**src/rtl/pipeline_hazard_ctrl_pkg.sv**
```systemverilog
// Shared types for the pipeline sequencing controller: FSM state encoding and
// register-address width used by the hazard comparators.
package pipeline_ctrl_pkg;

  localparam int REG_ADDR_W = 4;

  typedef enum logic [1:0] {
    ST_RUN      = 2'd0,
    ST_MEM_WAIT = 2'd1,
    ST_HALT     = 2'd2
  } state_t;

endpackage

```
**src/rtl/pipeline_hazard_ctrl_if.sv**
```systemverilog
// Bundle of hazard inputs and stage-control outputs between the pipeline
// datapath (master) and the sequencing controller (slave).
interface pipeline_hazard_ctrl_if #(
  parameter int CNT_W = 16
);
  import pipeline_ctrl_pkg::*;

  logic [REG_ADDR_W-1:0] id_rs1_addr;
  logic [REG_ADDR_W-1:0] id_rs2_addr;
  logic                  id_uses_rs1;
  logic                  id_uses_rs2;
  logic [REG_ADDR_W-1:0] ex_rd_addr;
  logic                  ex_mem_read;
  logic                  mem_branch_taken;
  logic                  imem_ready;
  // Data memory handshake: an access completes on the cycle where dmem_req and
  // dmem_ready are both high; req held with ready low stalls everything above WB.
  logic                  dmem_req;
  logic                  dmem_ready;

  logic                  pc_enable;
  logic                  pc_redirect;
  logic                  if_id_enable;
  logic                  if_id_flush;
  logic                  id_ex_enable;
  logic                  id_ex_flush;
  logic                  ex_mem_enable;
  logic                  ex_mem_flush;
  logic                  mem_wb_enable;
  logic                  mem_wb_flush;
  logic                  halted;
  logic [CNT_W-1:0]      stall_cycles;
  logic [CNT_W-1:0]      flush_events;

  modport master (
    output id_rs1_addr, id_rs2_addr, id_uses_rs1, id_uses_rs2, ex_rd_addr,
           ex_mem_read, mem_branch_taken, imem_ready, dmem_req, dmem_ready,
    input  pc_enable, pc_redirect, if_id_enable, if_id_flush, id_ex_enable,
           id_ex_flush, ex_mem_enable, ex_mem_flush, mem_wb_enable, mem_wb_flush,
           halted, stall_cycles, flush_events
  );

  modport slave (
    input  id_rs1_addr, id_rs2_addr, id_uses_rs1, id_uses_rs2, ex_rd_addr,
           ex_mem_read, mem_branch_taken, imem_ready, dmem_req, dmem_ready,
    output pc_enable, pc_redirect, if_id_enable, if_id_flush, id_ex_enable,
           id_ex_flush, ex_mem_enable, ex_mem_flush, mem_wb_enable, mem_wb_flush,
           halted, stall_cycles, flush_events
  );

endinterface

```
**src/rtl/pipeline_hazard_ctrl_hazard_detect.sv**
```systemverilog
// Combinational load-use comparator: a load in EX whose rd feeds an ID source.
// Register x0 is hard-wired zero and never creates a dependency.
module hazard_detect
  import pipeline_ctrl_pkg::*;
(
  input  logic [REG_ADDR_W-1:0] i_rs1_addr,
  input  logic [REG_ADDR_W-1:0] i_rs2_addr,
  input  logic                  i_uses_rs1,
  input  logic                  i_uses_rs2,
  input  logic [REG_ADDR_W-1:0] i_rd_addr,
  input  logic                  i_ex_mem_read,
  output logic                  o_load_use
);

  logic w_rs1_hit;
  logic w_rs2_hit;

  assign w_rs1_hit  = i_uses_rs1 && (i_rs1_addr == i_rd_addr);
  assign w_rs2_hit  = i_uses_rs2 && (i_rs2_addr == i_rd_addr);
  assign o_load_use = i_ex_mem_read && (i_rd_addr != '0) && (w_rs1_hit || w_rs2_hit);

endmodule

```
**src/rtl/pipeline_hazard_ctrl.sv**
```systemverilog
// Central sequencing controller for the 5-stage pipeline: per-stage enable/flush,
// PC redirect, data-memory wait FSM with timeout watchdog, and perf counters.
module pipeline_hazard_ctrl
  import pipeline_ctrl_pkg::*;
#(
  parameter int TIMEOUT = 64,
  parameter int CNT_W   = 16
) (
  input  logic                  clk,
  input  logic                  rst,
  pipeline_hazard_ctrl_if.slave bus,
  output state_t                o_dbg_state
);

  localparam int WAIT_W = $clog2(TIMEOUT);

  state_t             r_state;
  logic [WAIT_W-1:0]  r_wait_cnt;
  logic [CNT_W-1:0]   r_stall_cycles;
  logic [CNT_W-1:0]   r_flush_events;

  logic w_load_use;
  logic w_dmem_stall;
  logic w_branch;
  logic w_pc_en, w_redirect;
  logic w_if_id_en, w_if_id_fl, w_id_ex_en, w_id_ex_fl;
  logic w_ex_mem_en, w_ex_mem_fl, w_mem_wb_en, w_mem_wb_fl;
  logic w_halted;

  hazard_detect u_hazard_detect (
    .i_rs1_addr    (bus.id_rs1_addr),
    .i_rs2_addr    (bus.id_rs2_addr),
    .i_uses_rs1    (bus.id_uses_rs1),
    .i_uses_rs2    (bus.id_uses_rs2),
    .i_rd_addr     (bus.ex_rd_addr),
    .i_ex_mem_read (bus.ex_mem_read),
    .o_load_use    (w_load_use)
  );

  always_comb begin
    w_pc_en      = 1'b1;
    w_redirect   = 1'b0;
    w_if_id_en   = 1'b1;
    w_if_id_fl   = 1'b0;
    w_id_ex_en   = 1'b1;
    w_id_ex_fl   = 1'b0;
    w_ex_mem_en  = 1'b1;
    w_ex_mem_fl  = 1'b0;
    w_mem_wb_en  = 1'b1;
    w_mem_wb_fl  = 1'b0;
    w_halted     = 1'b0;
    w_dmem_stall = 1'b0;
    w_branch     = 1'b0;
    if (rst) begin
      w_pc_en     = 1'b0;
      w_if_id_en  = 1'b0;
      w_id_ex_en  = 1'b0;
      w_ex_mem_en = 1'b0;
      w_mem_wb_en = 1'b0;
      w_if_id_fl  = 1'b1;
      w_id_ex_fl  = 1'b1;
      w_ex_mem_fl = 1'b1;
      w_mem_wb_fl = 1'b1;
    end else begin
      case (r_state)
        ST_RUN: begin
          if (bus.dmem_req && !bus.dmem_ready) begin
            w_dmem_stall = 1'b1;
          end else if (bus.mem_branch_taken) begin
            w_branch    = 1'b1;
            w_redirect  = 1'b1;
            w_if_id_fl  = 1'b1;
            w_id_ex_fl  = 1'b1;
            w_ex_mem_fl = 1'b1;
          end else begin
            if (w_load_use) begin
              w_pc_en    = 1'b0;
              w_if_id_en = 1'b0;
              w_id_ex_fl = 1'b1;
            end
            // With a load-use pending the ID instruction is held, not flushed.
            if (!bus.imem_ready) begin
              w_pc_en = 1'b0;
              if (!w_load_use) w_if_id_fl = 1'b1;
            end
          end
        end
        ST_MEM_WAIT: w_dmem_stall = !bus.dmem_ready;
        default:     w_halted     = 1'b1;
      endcase
      if (w_dmem_stall || w_halted) begin
        w_pc_en     = 1'b0;
        w_if_id_en  = 1'b0;
        w_id_ex_en  = 1'b0;
        w_ex_mem_en = 1'b0;
        w_mem_wb_fl = 1'b1;
      end
    end
  end

  always_ff @(posedge clk or posedge rst) begin
    if (rst) begin
      r_state        <= ST_RUN;
      r_wait_cnt     <= '0;
      r_stall_cycles <= '0;
      r_flush_events <= '0;
    end else begin
      case (r_state)
        ST_RUN: begin
          if (w_dmem_stall) begin
            r_state    <= ST_MEM_WAIT;
            r_wait_cnt <= WAIT_W'(1);
          end
        end
        ST_MEM_WAIT: begin
          if (bus.dmem_ready) begin
            r_state    <= ST_RUN;
            r_wait_cnt <= '0;
          end else if (r_wait_cnt == WAIT_W'(TIMEOUT - 1)) begin
            r_state <= ST_HALT;
          end else begin
            r_wait_cnt <= r_wait_cnt + WAIT_W'(1);
          end
        end
        ST_HALT: r_state <= ST_HALT;
        default: r_state <= ST_RUN;
      endcase
      if (r_state != ST_HALT && !w_pc_en && r_stall_cycles != {CNT_W{1'b1}})
        r_stall_cycles <= r_stall_cycles + CNT_W'(1);
      if (w_branch && r_flush_events != {CNT_W{1'b1}})
        r_flush_events <= r_flush_events + CNT_W'(1);
    end
  end

  assign bus.pc_enable     = w_pc_en;
  assign bus.pc_redirect   = w_redirect;
  assign bus.if_id_enable  = w_if_id_en;
  assign bus.if_id_flush   = w_if_id_fl;
  assign bus.id_ex_enable  = w_id_ex_en;
  assign bus.id_ex_flush   = w_id_ex_fl;
  assign bus.ex_mem_enable = w_ex_mem_en;
  assign bus.ex_mem_flush  = w_ex_mem_fl;
  assign bus.mem_wb_enable = w_mem_wb_en;
  assign bus.mem_wb_flush  = w_mem_wb_fl;
  assign bus.halted        = w_halted;
  assign bus.stall_cycles  = r_stall_cycles;
  assign bus.flush_events  = r_flush_events;
  assign o_dbg_state       = r_state;

endmodule

```
**src/flat_wrapper.sv**
```systemverilog
// flat-port wrapper written by rule: the top's interface ports become plain ports
module pipeline_hazard_ctrl_flat import pipeline_ctrl_pkg::*;
#(
  parameter int TIMEOUT = 64,
  parameter int CNT_W   = 16
)
  (clk, rst, o_dbg_state, bus_id_rs1_addr, bus_id_rs2_addr, bus_id_uses_rs1, bus_id_uses_rs2, bus_ex_rd_addr, bus_ex_mem_read, bus_mem_branch_taken, bus_imem_ready, bus_dmem_req, bus_dmem_ready, bus_pc_enable, bus_pc_redirect, bus_if_id_enable, bus_if_id_flush, bus_id_ex_enable, bus_id_ex_flush, bus_ex_mem_enable, bus_ex_mem_flush, bus_mem_wb_enable, bus_mem_wb_flush, bus_halted, bus_stall_cycles, bus_flush_events);
  pipeline_hazard_ctrl_if #(.CNT_W(CNT_W)) bus_i ();
  input  logic clk;
  input  logic rst;
  output state_t o_dbg_state;
  input wire logic [$bits(bus_i.id_rs1_addr)-1:0] bus_id_rs1_addr;
  input wire logic [$bits(bus_i.id_rs2_addr)-1:0] bus_id_rs2_addr;
  input wire logic [$bits(bus_i.id_uses_rs1)-1:0] bus_id_uses_rs1;
  input wire logic [$bits(bus_i.id_uses_rs2)-1:0] bus_id_uses_rs2;
  input wire logic [$bits(bus_i.ex_rd_addr)-1:0] bus_ex_rd_addr;
  input wire logic [$bits(bus_i.ex_mem_read)-1:0] bus_ex_mem_read;
  input wire logic [$bits(bus_i.mem_branch_taken)-1:0] bus_mem_branch_taken;
  input wire logic [$bits(bus_i.imem_ready)-1:0] bus_imem_ready;
  input wire logic [$bits(bus_i.dmem_req)-1:0] bus_dmem_req;
  input wire logic [$bits(bus_i.dmem_ready)-1:0] bus_dmem_ready;
  output wire logic [$bits(bus_i.pc_enable)-1:0] bus_pc_enable;
  output wire logic [$bits(bus_i.pc_redirect)-1:0] bus_pc_redirect;
  output wire logic [$bits(bus_i.if_id_enable)-1:0] bus_if_id_enable;
  output wire logic [$bits(bus_i.if_id_flush)-1:0] bus_if_id_flush;
  output wire logic [$bits(bus_i.id_ex_enable)-1:0] bus_id_ex_enable;
  output wire logic [$bits(bus_i.id_ex_flush)-1:0] bus_id_ex_flush;
  output wire logic [$bits(bus_i.ex_mem_enable)-1:0] bus_ex_mem_enable;
  output wire logic [$bits(bus_i.ex_mem_flush)-1:0] bus_ex_mem_flush;
  output wire logic [$bits(bus_i.mem_wb_enable)-1:0] bus_mem_wb_enable;
  output wire logic [$bits(bus_i.mem_wb_flush)-1:0] bus_mem_wb_flush;
  output wire logic [$bits(bus_i.halted)-1:0] bus_halted;
  output wire logic [$bits(bus_i.stall_cycles)-1:0] bus_stall_cycles;
  output wire logic [$bits(bus_i.flush_events)-1:0] bus_flush_events;
  assign bus_i.id_rs1_addr = bus_id_rs1_addr;
  assign bus_i.id_rs2_addr = bus_id_rs2_addr;
  assign bus_i.id_uses_rs1 = bus_id_uses_rs1;
  assign bus_i.id_uses_rs2 = bus_id_uses_rs2;
  assign bus_i.ex_rd_addr = bus_ex_rd_addr;
  assign bus_i.ex_mem_read = bus_ex_mem_read;
  assign bus_i.mem_branch_taken = bus_mem_branch_taken;
  assign bus_i.imem_ready = bus_imem_ready;
  assign bus_i.dmem_req = bus_dmem_req;
  assign bus_i.dmem_ready = bus_dmem_ready;
  assign bus_pc_enable = bus_i.pc_enable;
  assign bus_pc_redirect = bus_i.pc_redirect;
  assign bus_if_id_enable = bus_i.if_id_enable;
  assign bus_if_id_flush = bus_i.if_id_flush;
  assign bus_id_ex_enable = bus_i.id_ex_enable;
  assign bus_id_ex_flush = bus_i.id_ex_flush;
  assign bus_ex_mem_enable = bus_i.ex_mem_enable;
  assign bus_ex_mem_flush = bus_i.ex_mem_flush;
  assign bus_mem_wb_enable = bus_i.mem_wb_enable;
  assign bus_mem_wb_flush = bus_i.mem_wb_flush;
  assign bus_halted = bus_i.halted;
  assign bus_stall_cycles = bus_i.stall_cycles;
  assign bus_flush_events = bus_i.flush_events;
  pipeline_hazard_ctrl #(.TIMEOUT(TIMEOUT), .CNT_W(CNT_W)) u_core (.clk(clk), .rst(rst), .bus(bus_i), .o_dbg_state(o_dbg_state));
endmodule
```
**config.mk**
```make
export PLATFORM = ihp-sg13g2
export DESIGN_NAME = pipeline_hazard_ctrl_flat
export DESIGN_NICKNAME = d
export VERILOG_FILES = /design/src/rtl/pipeline_hazard_ctrl_pkg.sv /design/src/rtl/pipeline_hazard_ctrl_if.sv /design/src/rtl/pipeline_hazard_ctrl_hazard_detect.sv /design/src/rtl/pipeline_hazard_ctrl.sv /design/src/flat_wrapper.sv
export SDC_FILE = /design/constraint.sdc
export NUM_CORES = 1
export LEC_CHECK = 0
export BUFFER_PORTS_ARGS = -buffer_cell sg13g2_buf_2
export CAP_MARGIN = 30
export CORE_MARGIN = 24
export CORE_UTILIZATION = 32
export DETAILED_ROUTE_END_ITERATION = 12
export PLACE_DENSITY_LB_ADDON = 0.15
export SLEW_MARGIN = 15
export SYNTH_ARGS = -nofsm -noshare
export SYNTH_HDL_FRONTEND = slang
export SYNTH_SLANG_ARGS = --single-unit
```
**constraint.sdc**
```tcl
create_clock -name clk -period 1.4 [get_ports clk]
set_input_delay 0.28 -clock clk [delete_from_list [all_inputs] [get_ports clk]]
set_output_delay 0.28 -clock clk [all_outputs]
set_load 0.005 [all_outputs]
```
==> results of run 1 <==
## synthesized netlist by cell type
cell       n  area (µm²)
and4_1     1       14.52
nor2_1    19       137.9
xnor2_1   20       290.3
mux2_1     2       36.29
nand2_2    1       10.89
nand3b_1   1       12.70
or4_2      1       16.33
and3_1     7       88.91
a21oi_1    9       81.65
or4_1      2       29.03
nand2b_1   5       45.36
buf_4      2       29.03
buf_1      1       7.258
nand2_1   19       137.9
nor2b_1    1       9.072
or2_1      1       9.072
inv_1     18       97.98
buf_8      1       23.59
a21o_1     1       12.70
a22oi_1    1       10.85
dfrbpq_1  40        1960
xor2_1    19       275.8
nand4_1    9       97.98
nor3_1     6       54.43
nand3_1   17       154.2
o21ai_1    8       72.58
a221oi_1   1       14.52
and2_1     5       45.36
nor4_2     3       65.32
nor3_2     3       48.99
nor4_1     1       10.89
and4_2     1       16.33
## area by class of cell
class | count | area, µm²
timing repair buffer | 102 | 947.1
clock buffer | 9 | 130.6
sequential | 40 | 1963
multi-input combinational | 164 | 1811
fill | 740 | 6735
inverter | 18 | 97.98
## power by group
part	switching, µW	internal (µW)
sequential	87.2	1820
clock	247	235
combinational	255	287
total	590	2340
## per-stage QoR
step	hold WS, ns	cells	util, %	area [µm²]	total power (µW)
3_5_place_dp	0.2837	316	39.92	4665	2472
4_1_cts	0.2971	325	41.04	4795	2960
5_1_grt	0.3078	333	42.36	4950	3086
3_3_place_gp	0.2815	316	39.92	4665	2464
2_1_floorplan	0.2704	226	-	3917	2186
6_report	0.2906	333	42.36	4950	2934
## kinds of logic after synthesis
kind of cell | count (synthesis)
xor+xnor | 39
compound gates | 20
simple gates | 103
flops | 40
mux | 2
buf+inv | 22
## registers in the layout, summed over array words and instances, names as in the netlist
signal and flops:
u_core.o_dbg_state 2, u_core.r_wait_cnt 6, u_core.bus.stall_cycles 16, u_core.bus.flush_events 16
## cells in the final DEF (no fill, tap or decap), types with 2 or more instances in the layout
master / instances
a21oi_1: 9
and2_1: 5
and3_1: 7
buf_1: 30
buf_2: 67
buf_4: 11
buf_8: 2
dfrbpq_1: 38
dfrbpq_2: 2
inv_1: 18
mux2_1: 2
nand2_1: 19
nand2b_1: 5
nand3_1: 17
nand4_1: 9
nor2_1: 18
nor3_1: 5
nor3_2: 4
nor4_2: 3
o21ai_1: 8
or4_1: 2
xnor2_1: 20
xor2_1: 19
## metal layers
layer | share of wire [%] | vias up
Metal1 | - | 1015
Metal2 | 52 | 791
Metal3 | 48 | 9
Metal4 | 0.36 | 0
Metal5 | 0 | -
## how the worst min path moves through the flow
stage	cells after the start	endpoint	slack, ns	from
4_1_cts	1	u_core.bus.flush_events[11]$_DFFE_PP0P_	0.30	u_core.bus.flush_events[11]$_DFFE_PP0P_
3_3_place_gp	1	u_core.bus.stall_cycles[13]$_DFFE_PP0P_	0.28	u_core.bus.stall_cycles[13]$_DFFE_PP0P_
3_5_place_dp	1	u_core.bus.flush_events[11]$_DFFE_PP0P_	0.28	u_core.bus.flush_events[11]$_DFFE_PP0P_
2_1_floorplan	2	u_core.r_wait_cnt[5]$_DFFE_PP0P_	0.27	u_core.r_wait_cnt[5]$_DFFE_PP0P_
6_report	1	u_core.bus.flush_events[4]$_DFFE_PP0P_	0.29	u_core.bus.flush_events[4]$_DFFE_PP0P_
5_1_grt	1	u_core.bus.stall_cycles[13]$_DFFE_PP0P_	0.31	u_core.bus.stall_cycles[13]$_DFFE_PP0P_
## timing repair
| action | 4_1_cts | 5_1_grt |
|---|---|---|
| setup buffers | 1 | 8 |
| endpoints found under the setup margin | 1 | 11 |
| gates resized for setup | 0 | 9 |
| pin swaps | 2 | 8 |
==> reports/results.tsv, run 1 <==
stage	metric	value	unit
run_status	status	finished, final reports clean	
grt	busiest_layer	Metal2	
setup_path	endpoint	bus_if_id_flush	
sta	setup_violations	0	
setup_path	worstSetupPathDepth	7	
drt	dr_wl_metal3	4002	µm
sta	max_slew_margin	90.69	%
cts	cts_sinks	40	
yosys	synth-compound-area-share	4.909	%
setup_path	cp_common_cell	nor4_2	
yosys	synthCells	226	
sta	fin_crit	1.341	ns
sta	final.setup.tns	0	ns
setup_path	reg2reg_to	u_core.bus.flush_events[6]$_DFFE_PP0P_	
layout	drive_gt1_share	28.23	%
layout	area_delta_synth_final	26.35	%
setup_path	critPathMaxStageDelay	0.20	ns
placed_design	io_buffers	65	
sta	fin_worst_skew	0.004071	ns
setup_path	path_class	primary input to output port	
drt	wl_metal4	30	µm
placed_design	gp_congestion	0.5646	
sta	slew_violations	0	
drt	antenna_left	0	
setup_path	reg2reg_slack	0.12	ns
drt	routed-via-count	1815	
floorplanning	ios	66	
yosys	ys_warn_count	1	
sta	hold_viol_final	0	
setup_path	r2r_cells	6	
cts	clock-root-buffer	buf_4	
setup_path	path_buf_inv	2	
min_path	hold_path.class	flop to flop	
setup_path	critPathTopFamily	simple AND/OR/NAND/NOR gates	
yosys	synth_xor_area_share	14.45	%
sta	tightestPinTransition	0.2335	ns
yosys	synth.area.mux_share	0.9264	%
yosys	synth_cell_types	32	
drt	drt-total-wl	8365	µm
grt	grt.metal3_usage	7.657	%
yosys	synth_comb_area_leader	simple AND/OR/NAND/NOR gates	
floorplanning	die_h	158.6	µm
cts	htree_levels	3	
floorplanning	start_util	33.52	%
sta	setup_ws	0.05921	ns
setup_path	crit_path_top_delay_cell	nor4_2	
grt	grt_use_metal2	10.98	%
cts	hold_buffers	0	
setup_path	crit_fanout	4	
setup_path	r2r-start	u_core.bus.flush_events[1]$_DFFE_PP0P_	
sta	drv_fanout	0	
grt	grt_max_degree	9	
yosys	netlist_area	3917	µm²
cts	numCtsBuffers	9	
sta	clock.fmax	745.8	MHz
floorplanning	nWellTaps	0	
layout	fin_nets	356	
drt	drtIter0Drc	77	
drt	metal2_length	4333	µm
sta	rsz0062_at_grt	yes	
floorplanning	core	11680	µm²
drt	routedWlPerCell	25.12	µm
pwr	ir_drop	5113	µV
placed_design	post-place-ws	-0.09846	ns
pwr	pwr_density_cell	592.8	nW/µm²
pwr	leakagePower	0.4416	µW
grt	grt_use_total	4.573	%
grt	grt_use_metal4	0	%
floorplanning	rows	28	
grt	grt_pass1_vias	1939	
drt	vias_per_cell	5.450	
setup_path	required	1.12	ns
placed_design	hpwl	6802	µm
setup_path	end_kind	output port	
job	maxCapViolCount	0	
yosys	ys_ff_latch	40	
setup_path	crit_chain	buf_16 -> nor4_2 -> nor4_2 -> a22oi_1 -> nand3_1 -> nand2_1 -> buf_2	
setup_path	crit_path_start	bus_ex_rd_addr[0]	
cts	cts_buffer_depth	2	
setup_path	critPathArrivalTime	1.06	ns
cts	cts_tree	done	
yosys	yosys.area_share.simple	25.66	%
cts	clk_pin_slew	0.04	ns
yosys	seq_area_frac_synth	50.02	%
floorplanning	dieArea	25170	µm²
grt	antenna_found_initial	0	
grt	grt_overflow_total	0	
setup_path	cp-start-kind	primary input	
yosys	avgSynthCellArea	17.33	µm²
yosys	syn_nets	247	
grt	grt_pass1_wl	12900	µm
drt	firstDrtPassIters	4	
cts	clk_latency	0.23	ns
drt	drcViolationCount	0	
layout	num_antenna_cells	0	
sta	period_share	95.77	%
floorplanning	chipWidth	158.6	µm
No activity file was read; power rests on OpenSTA's default activity.
==> run 2, diff against run 1 <==
- CORE_MARGIN: 24 -> 20
- CORE_UTILIZATION: 32 -> 53
==> reports/results.tsv, run 2 (synthesis results as in run 1) <==
stage	metric	value	unit
grt	antenna_found_initial	0	
setup_path	crit_fanout	4	
sta	fin_worst_skew	0.004057	ns
pwr	finalPower	2895	µW
pwr	p_seq_share	66.5	%
drt	vias_per_cell	5.498	
floorplanning	rows	22	
min_path	hold_path.class	flop to flop	
setup_path	reg2reg_slack	0.09	ns
layout	mostFrequentLayoutCells	buf_2 (64), dfrbpq_1 (40), buf_1 (27)	
pwr	internal-power	2329	µW
job	maxCapViolCount	0	
sta	hold_viol_final	0	
min_path	hold_depth	1	
layout	final_common_cell	buf_2	
placed_design	hpwl	5971	µm
grt	grt_pass1_wl	11350	µm
sta	fin_crit	1.385	ns
drt	routed-via-count	1798	
floorplanning	nWellTaps	0	
layout	num-fill-cells	350	
grt	grt_pass1_vias	1876	
sta	tightestPinTransition	0.3223	ns
setup_path	end_kind	output port	
placed_design	gp_congestion	0.6002	
cts	clock-root-buffer	buf_4	
sta	setup_violations	0	
cts	clk_pin_slew	0.04	ns
layout	ff_latch_area	1960	µm²
pwr	ir_drop	4641	µV
drt	drtIter0Drc	57	
floorplanning	ios	66	
cts	cts_tree	done	
layout	post-route-util	69.31	%
cts	cts_buffer_depth	2	
sta	drv_fanout	0	
drt	antenna_left	0	
cts	cts_sinks	40	
drt	drt-total-wl	7296	µm
pwr	p_sw	566.3	µW
grt	grt_overflow_total	0	
setup_path	critPathArrivalTime	1.10	ns
pwr	combPwrFrac	17.3	%
grt	grt_use_total	6.402	%
floorplanning	start_util	55.13	%
layout	drive_gt1_share	28.13	%
setup_path	required	1.12	ns
layout	area_delta_synth_final	25.71	%
pwr	clockPowerShare	16.2	%
cts	clk_latency	0.22	ns
sta	rsz0062_at_grt	yes	
run_status	status	finished, final reports clean	
sta	period_share	98.90	%
grt	grt_max_degree	9	
pwr	leakagePower	0.1640	µW
setup_path	path_class	primary input to output port	
setup_path	r2r_cells	6	
pwr	p_sw_share	19.56	%
placed_design	io_buffers	65	
drt	drcViolationCount	0	
drt	routedWlPerCell	22.31	µm
cts	htree_levels	3	
floorplanning	chipWidth	126.0	µm
sta	clock.fmax	722.2	MHz
floorplanning	core	7105	µm²
layout	num_antenna_cells	0	
drt	firstDrtPassIters	4	
cts	numCtsBuffers	9	
pwr	pwr_density_cell	587.9	nW/µm²
sta	max_slew_margin	87.15	%
setup_path	cp-start-kind	primary input	
layout	fin_nets	350	
sta	slew_violations	0	
floorplanning	dieArea	15870	µm²
floorplanning	die_h	126.0	µm
layout	multi_input_area	1829	µm²
## run 2: cell types whose count changed in the layout (fill, tap and decap cells not counted), sizes merged
cell	before	now
buf	111	105
## run 2: repair_timing
item	in CTS	in global routing
setup buffers	4	3
hold buffers	0	0
setup endpoints to repair	2	7
gates resized for setup	0	9
pin swaps	4	7
## run 2: final timing paths
check                                                     endpoint                               startpoint
max in group asynchronous   u_core.bus.flush_events[4]$_DFFE_PP0P_                                      rst
min reg2reg                u_core.bus.stall_cycles[12]$_DFFE_PP0P_  u_core.bus.stall_cycles[12]$_DFFE_PP0P_
min in group asynchronous        u_core.o_dbg_state[0]$_DFFE_PP0P_                                      rst
max                                                bus_id_ex_flush                        bus_ex_rd_addr[0]
max reg2reg                u_core.bus.stall_cycles[12]$_DFFE_PP0P_   u_core.bus.stall_cycles[3]$_DFFE_PP0P_
min                        u_core.bus.stall_cycles[12]$_DFFE_PP0P_  u_core.bus.stall_cycles[12]$_DFFE_PP0P_
## run 2: power groups by stage
stage / clock (µW) / combinational (µW) / sequential [µW]
final: 468 / 501 / 1930
after global routing: 519 / 558 / 1940
after CTS: 481 / 505 / 1930
after detailed placement: 0 / 501 / 1950
after global placement: 0 / 485 / 1940
after floorplan: 0 / 243 / 1940
## run 2: worst max-delay path: stages
cell	delay (ns)
buf_16	0.06
nor4_2	0.19
nor4_2	0.10
buf_1	0.08
a22oi_1	0.14
buf_1	0.11
o21ai_1	0.06
buf_2	0.09
## run 2: per-layer routing
metal / wire, µm / part of all wire [%] / track usage (%)
Metal5: 0 / 0 / 0
Metal3: 3520 / 48 / 11.13
Metal4: 75 / 1.0 / 0
Metal2: 3700 / 51 / 14.91
## run 2: metrics by stage
stage                     worst slack (ns)  area [µm²]  hold WS, ns  instances  TNS [ns]
after global routing              -0.03499        4924       0.3059        327   -0.1603
after global placement           -0.007994        4641       0.2770        311  -0.01960
after floorplan                     0.1369        3917       0.2704        226         0
after CTS                        0.0008809        4801       0.2936        324         0
final                              0.01534        4924       0.2868        327         0
after detailed placement          -0.06353        4641       0.2818        311   -0.2323
## run 2: cell type report
| class | count | area share (%) |
|---|---|---|
| repair buffers | 96 | 18.42 |
| inverters | 18 | 1.990 |
| flip-flops and latches | 40 | 39.79 |
| multi-input cells | 164 | 37.14 |
| clock buffers | 9 | 2.653 |
==> run 3, diff against run 2 <==
==> constraint.sdc (replaced) <==
create_clock -name clk -period 1.4 [get_ports clk]
set_input_delay 0.07 -clock clk [delete_from_list [all_inputs] [get_ports clk]]
set_output_delay 0.07 -clock clk [all_outputs]
set_load 0.005 [all_outputs]
==> reports/results.tsv, run 3 (synthesis results as in run 1) <==
stage	metric	value	unit
run_status	status	finished, final reports clean	
grt	antenna_found_initial	0	
layout	instances_no_fill	313	
min_path	hold_depth	2	
min_path	worst_hold_startpoint	bus_dmem_ready	
setup_path	path_buf_inv	0	
pwr	ir_drop	4613	µV
pwr	pwr_density_cell	607.1	nW/µm²
floorplanning	core	7105	µm²
floorplanning	die_h	126.0	µm
grt	grt_overflow_total	0	
grt	grt_pass1_wl	10710	µm
sta	final.setup.tns	0	ns
setup_path	required	1.50	ns
drt	firstDrtPassIters	4	
sta	fin_crit	1.277	ns
drt	vias_per_cell	5.527	
layout	num-fill-cells	367	
min_path	hold_end	u_core.o_dbg_state[0]$_DFFE_PP0P_	
grt	grt_pass1_vias	1855	
cts	postCtsSetupBuffers	0	
grt	grt_use_total	6.118	%
sta	tightestPinTransition	0.2184	ns
floorplanning	rows	22	
setup_path	r2r-start	u_core.bus.flush_events[1]$_DFFE_PP0P_	
min_path	hold_path.class	primary input to flop	
drt	drcViolationCount	0	
setup_path	path_class	flop to flop	
setup_path	crit_fanout	4	
placed_design	io_buffers	65	
sta	fin_worst_skew	0.007831	ns
grt	grt_max_degree	9	
cts	cts_sinks	40	
layout	mostFrequentLayoutCells	buf_2 (66), dfrbpq_1 (40), xnor2_1 (20)	
setup_path	critPathArrivalTime	1.38	ns
floorplanning	ios	66	
setup_path	reg2reg_to	u_core.bus.flush_events[11]$_DFFE_PP0P_	
layout	drive_gt1_share	27.16	%
setup_path	end_kind	flop	
job	maxCapViolCount	0	
sta	slew_violations	0	
setup_path	critPathTopFamily	simple AND/OR/NAND/NOR gates	
layout	fin_nets	336	
placed_design	gp_congestion	0.5985	
drt	routed-via-count	1730	
drt	antenna_left	0	
floorplanning	start_util	55.13	%
sta	rsz0062_at_grt	no	
sta	drv_fanout	0	
layout	num_antenna_cells	0	
floorplanning	nWellTaps	0	
floorplanning	dieArea	15870	µm²
setup_path	crit_path_top_delay_cell	dfrbpq_1	
pwr	leakagePower	0.1745	µW
setup_path	cp-start-kind	flop	
setup_path	critPathMaxStageDelay	0.23	ns
setup_path	r2r_cells	6	
layout	area_delta_synth_final	20.24	%
placed_design	dp.cells	304	
layout	final_common_cell	buf_2	
setup_path	cp_common_cell	and3_1	
drt	drtIter0Drc	57	
sta	clock.fmax	783.1	MHz
setup_path	crit_chain	and3_1 -> nand4_1 -> nor3_2 -> and3_1 -> nand3_1 -> xnor2_1	
floorplanning	chipWidth	126.0	µm
cts	cts_tree	done	
placed_design	hpwl	5589	µm
sta	max_slew_margin	91.29	%
cts	numCtsBuffers	9	
cts	clk_latency	0.22	ns
cts	cts_buffer_depth	2	
cts	htree_levels	3	
cts	hold_buffers	0	
sta	hold_viol_final	0	
drt	drt-total-wl	6811	µm
cts	cts_resized	0	
drt	routedWlPerCell	21.76	µm
cts	clk_pin_slew	0.04	ns
sta	setup_violations	0	
setup_path	reg2reg_slack	0.12	ns
sta	period_share	91.21	%
cts	clock-root-buffer	buf_4	
run 3: layout make-up:
cell class	instances	area (µm²)	share of cell area, %
clock buffers	9	130.6	2.774
multi-input cells	164	1807	38.37
inverters	18	97.98	2.080
flip-flops and latches	40	1960	41.60
repair buffers	82	714.9	15.18
run 3: worst max path at each step:
stage,slack (ns),to,startpoint,depth (start not counted)
finish,0.12,u_core.bus.flush_events[11]$_DFFE_PP0P_,u_core.bus.flush_events[1]$_DFFE_PP0P_,6
global route,0.008,u_core.bus.flush_events[12]$_DFFE_PP0P_,u_core.bus.flush_events[1]$_DFFE_PP0P_,6
CTS,0.06,u_core.bus.stall_cycles[13]$_DFFE_PP0P_,u_core.bus.stall_cycles[3]$_DFFE_PP0P_,6
detailed placement,0.07,u_core.bus.stall_cycles[13]$_DFFE_PP0P_,u_core.bus.stall_cycles[0]$_DFFE_PP0P_,6
global placement,0.13,u_core.bus.stall_cycles[12]$_DFFE_PP0P_,u_core.bus.stall_cycles[3]$_DFFE_PP0P_,6
floorplan,0.22,u_core.bus.stall_cycles[5]$_DFFE_PP0P_,u_core.o_dbg_state[0]$_DFFE_PP0P_,6
run 3: through the flow:
stage	util [%]	cell area, µm²	worst slack [ns]	power [µW]	hold slack [ns]
6_report	66.29	4710	0.1230	2860	0.02808
3_3_place_gp	64.35	4572	0.1276	2410	0.2577
5_1_grt	66.29	4710	0.008215	2986	0.01858
4_1_cts	66.19	4703	0.06279	2893	0.01433
3_5_place_dp	64.35	4572	0.07265	2419	0.2539
2_1_floorplan	-	3917	0.2247	2186	0.1281
run 3: power by group:
part | switching [µW] | internal, µW
sequential | 106 | 1820
combinational | 210 | 253
clock | 235 | 235
run 3: metal layers:
layer | track usage [%] | vias to the layer above | wire length [µm]
Metal1 | - | 970 | -
Metal2 | 13.32 | 752 | 3334
Metal3 | 11.33 | 8 | 3457
Metal4 | 0 | 0 | 19
Metal5 | 0 | - | 0
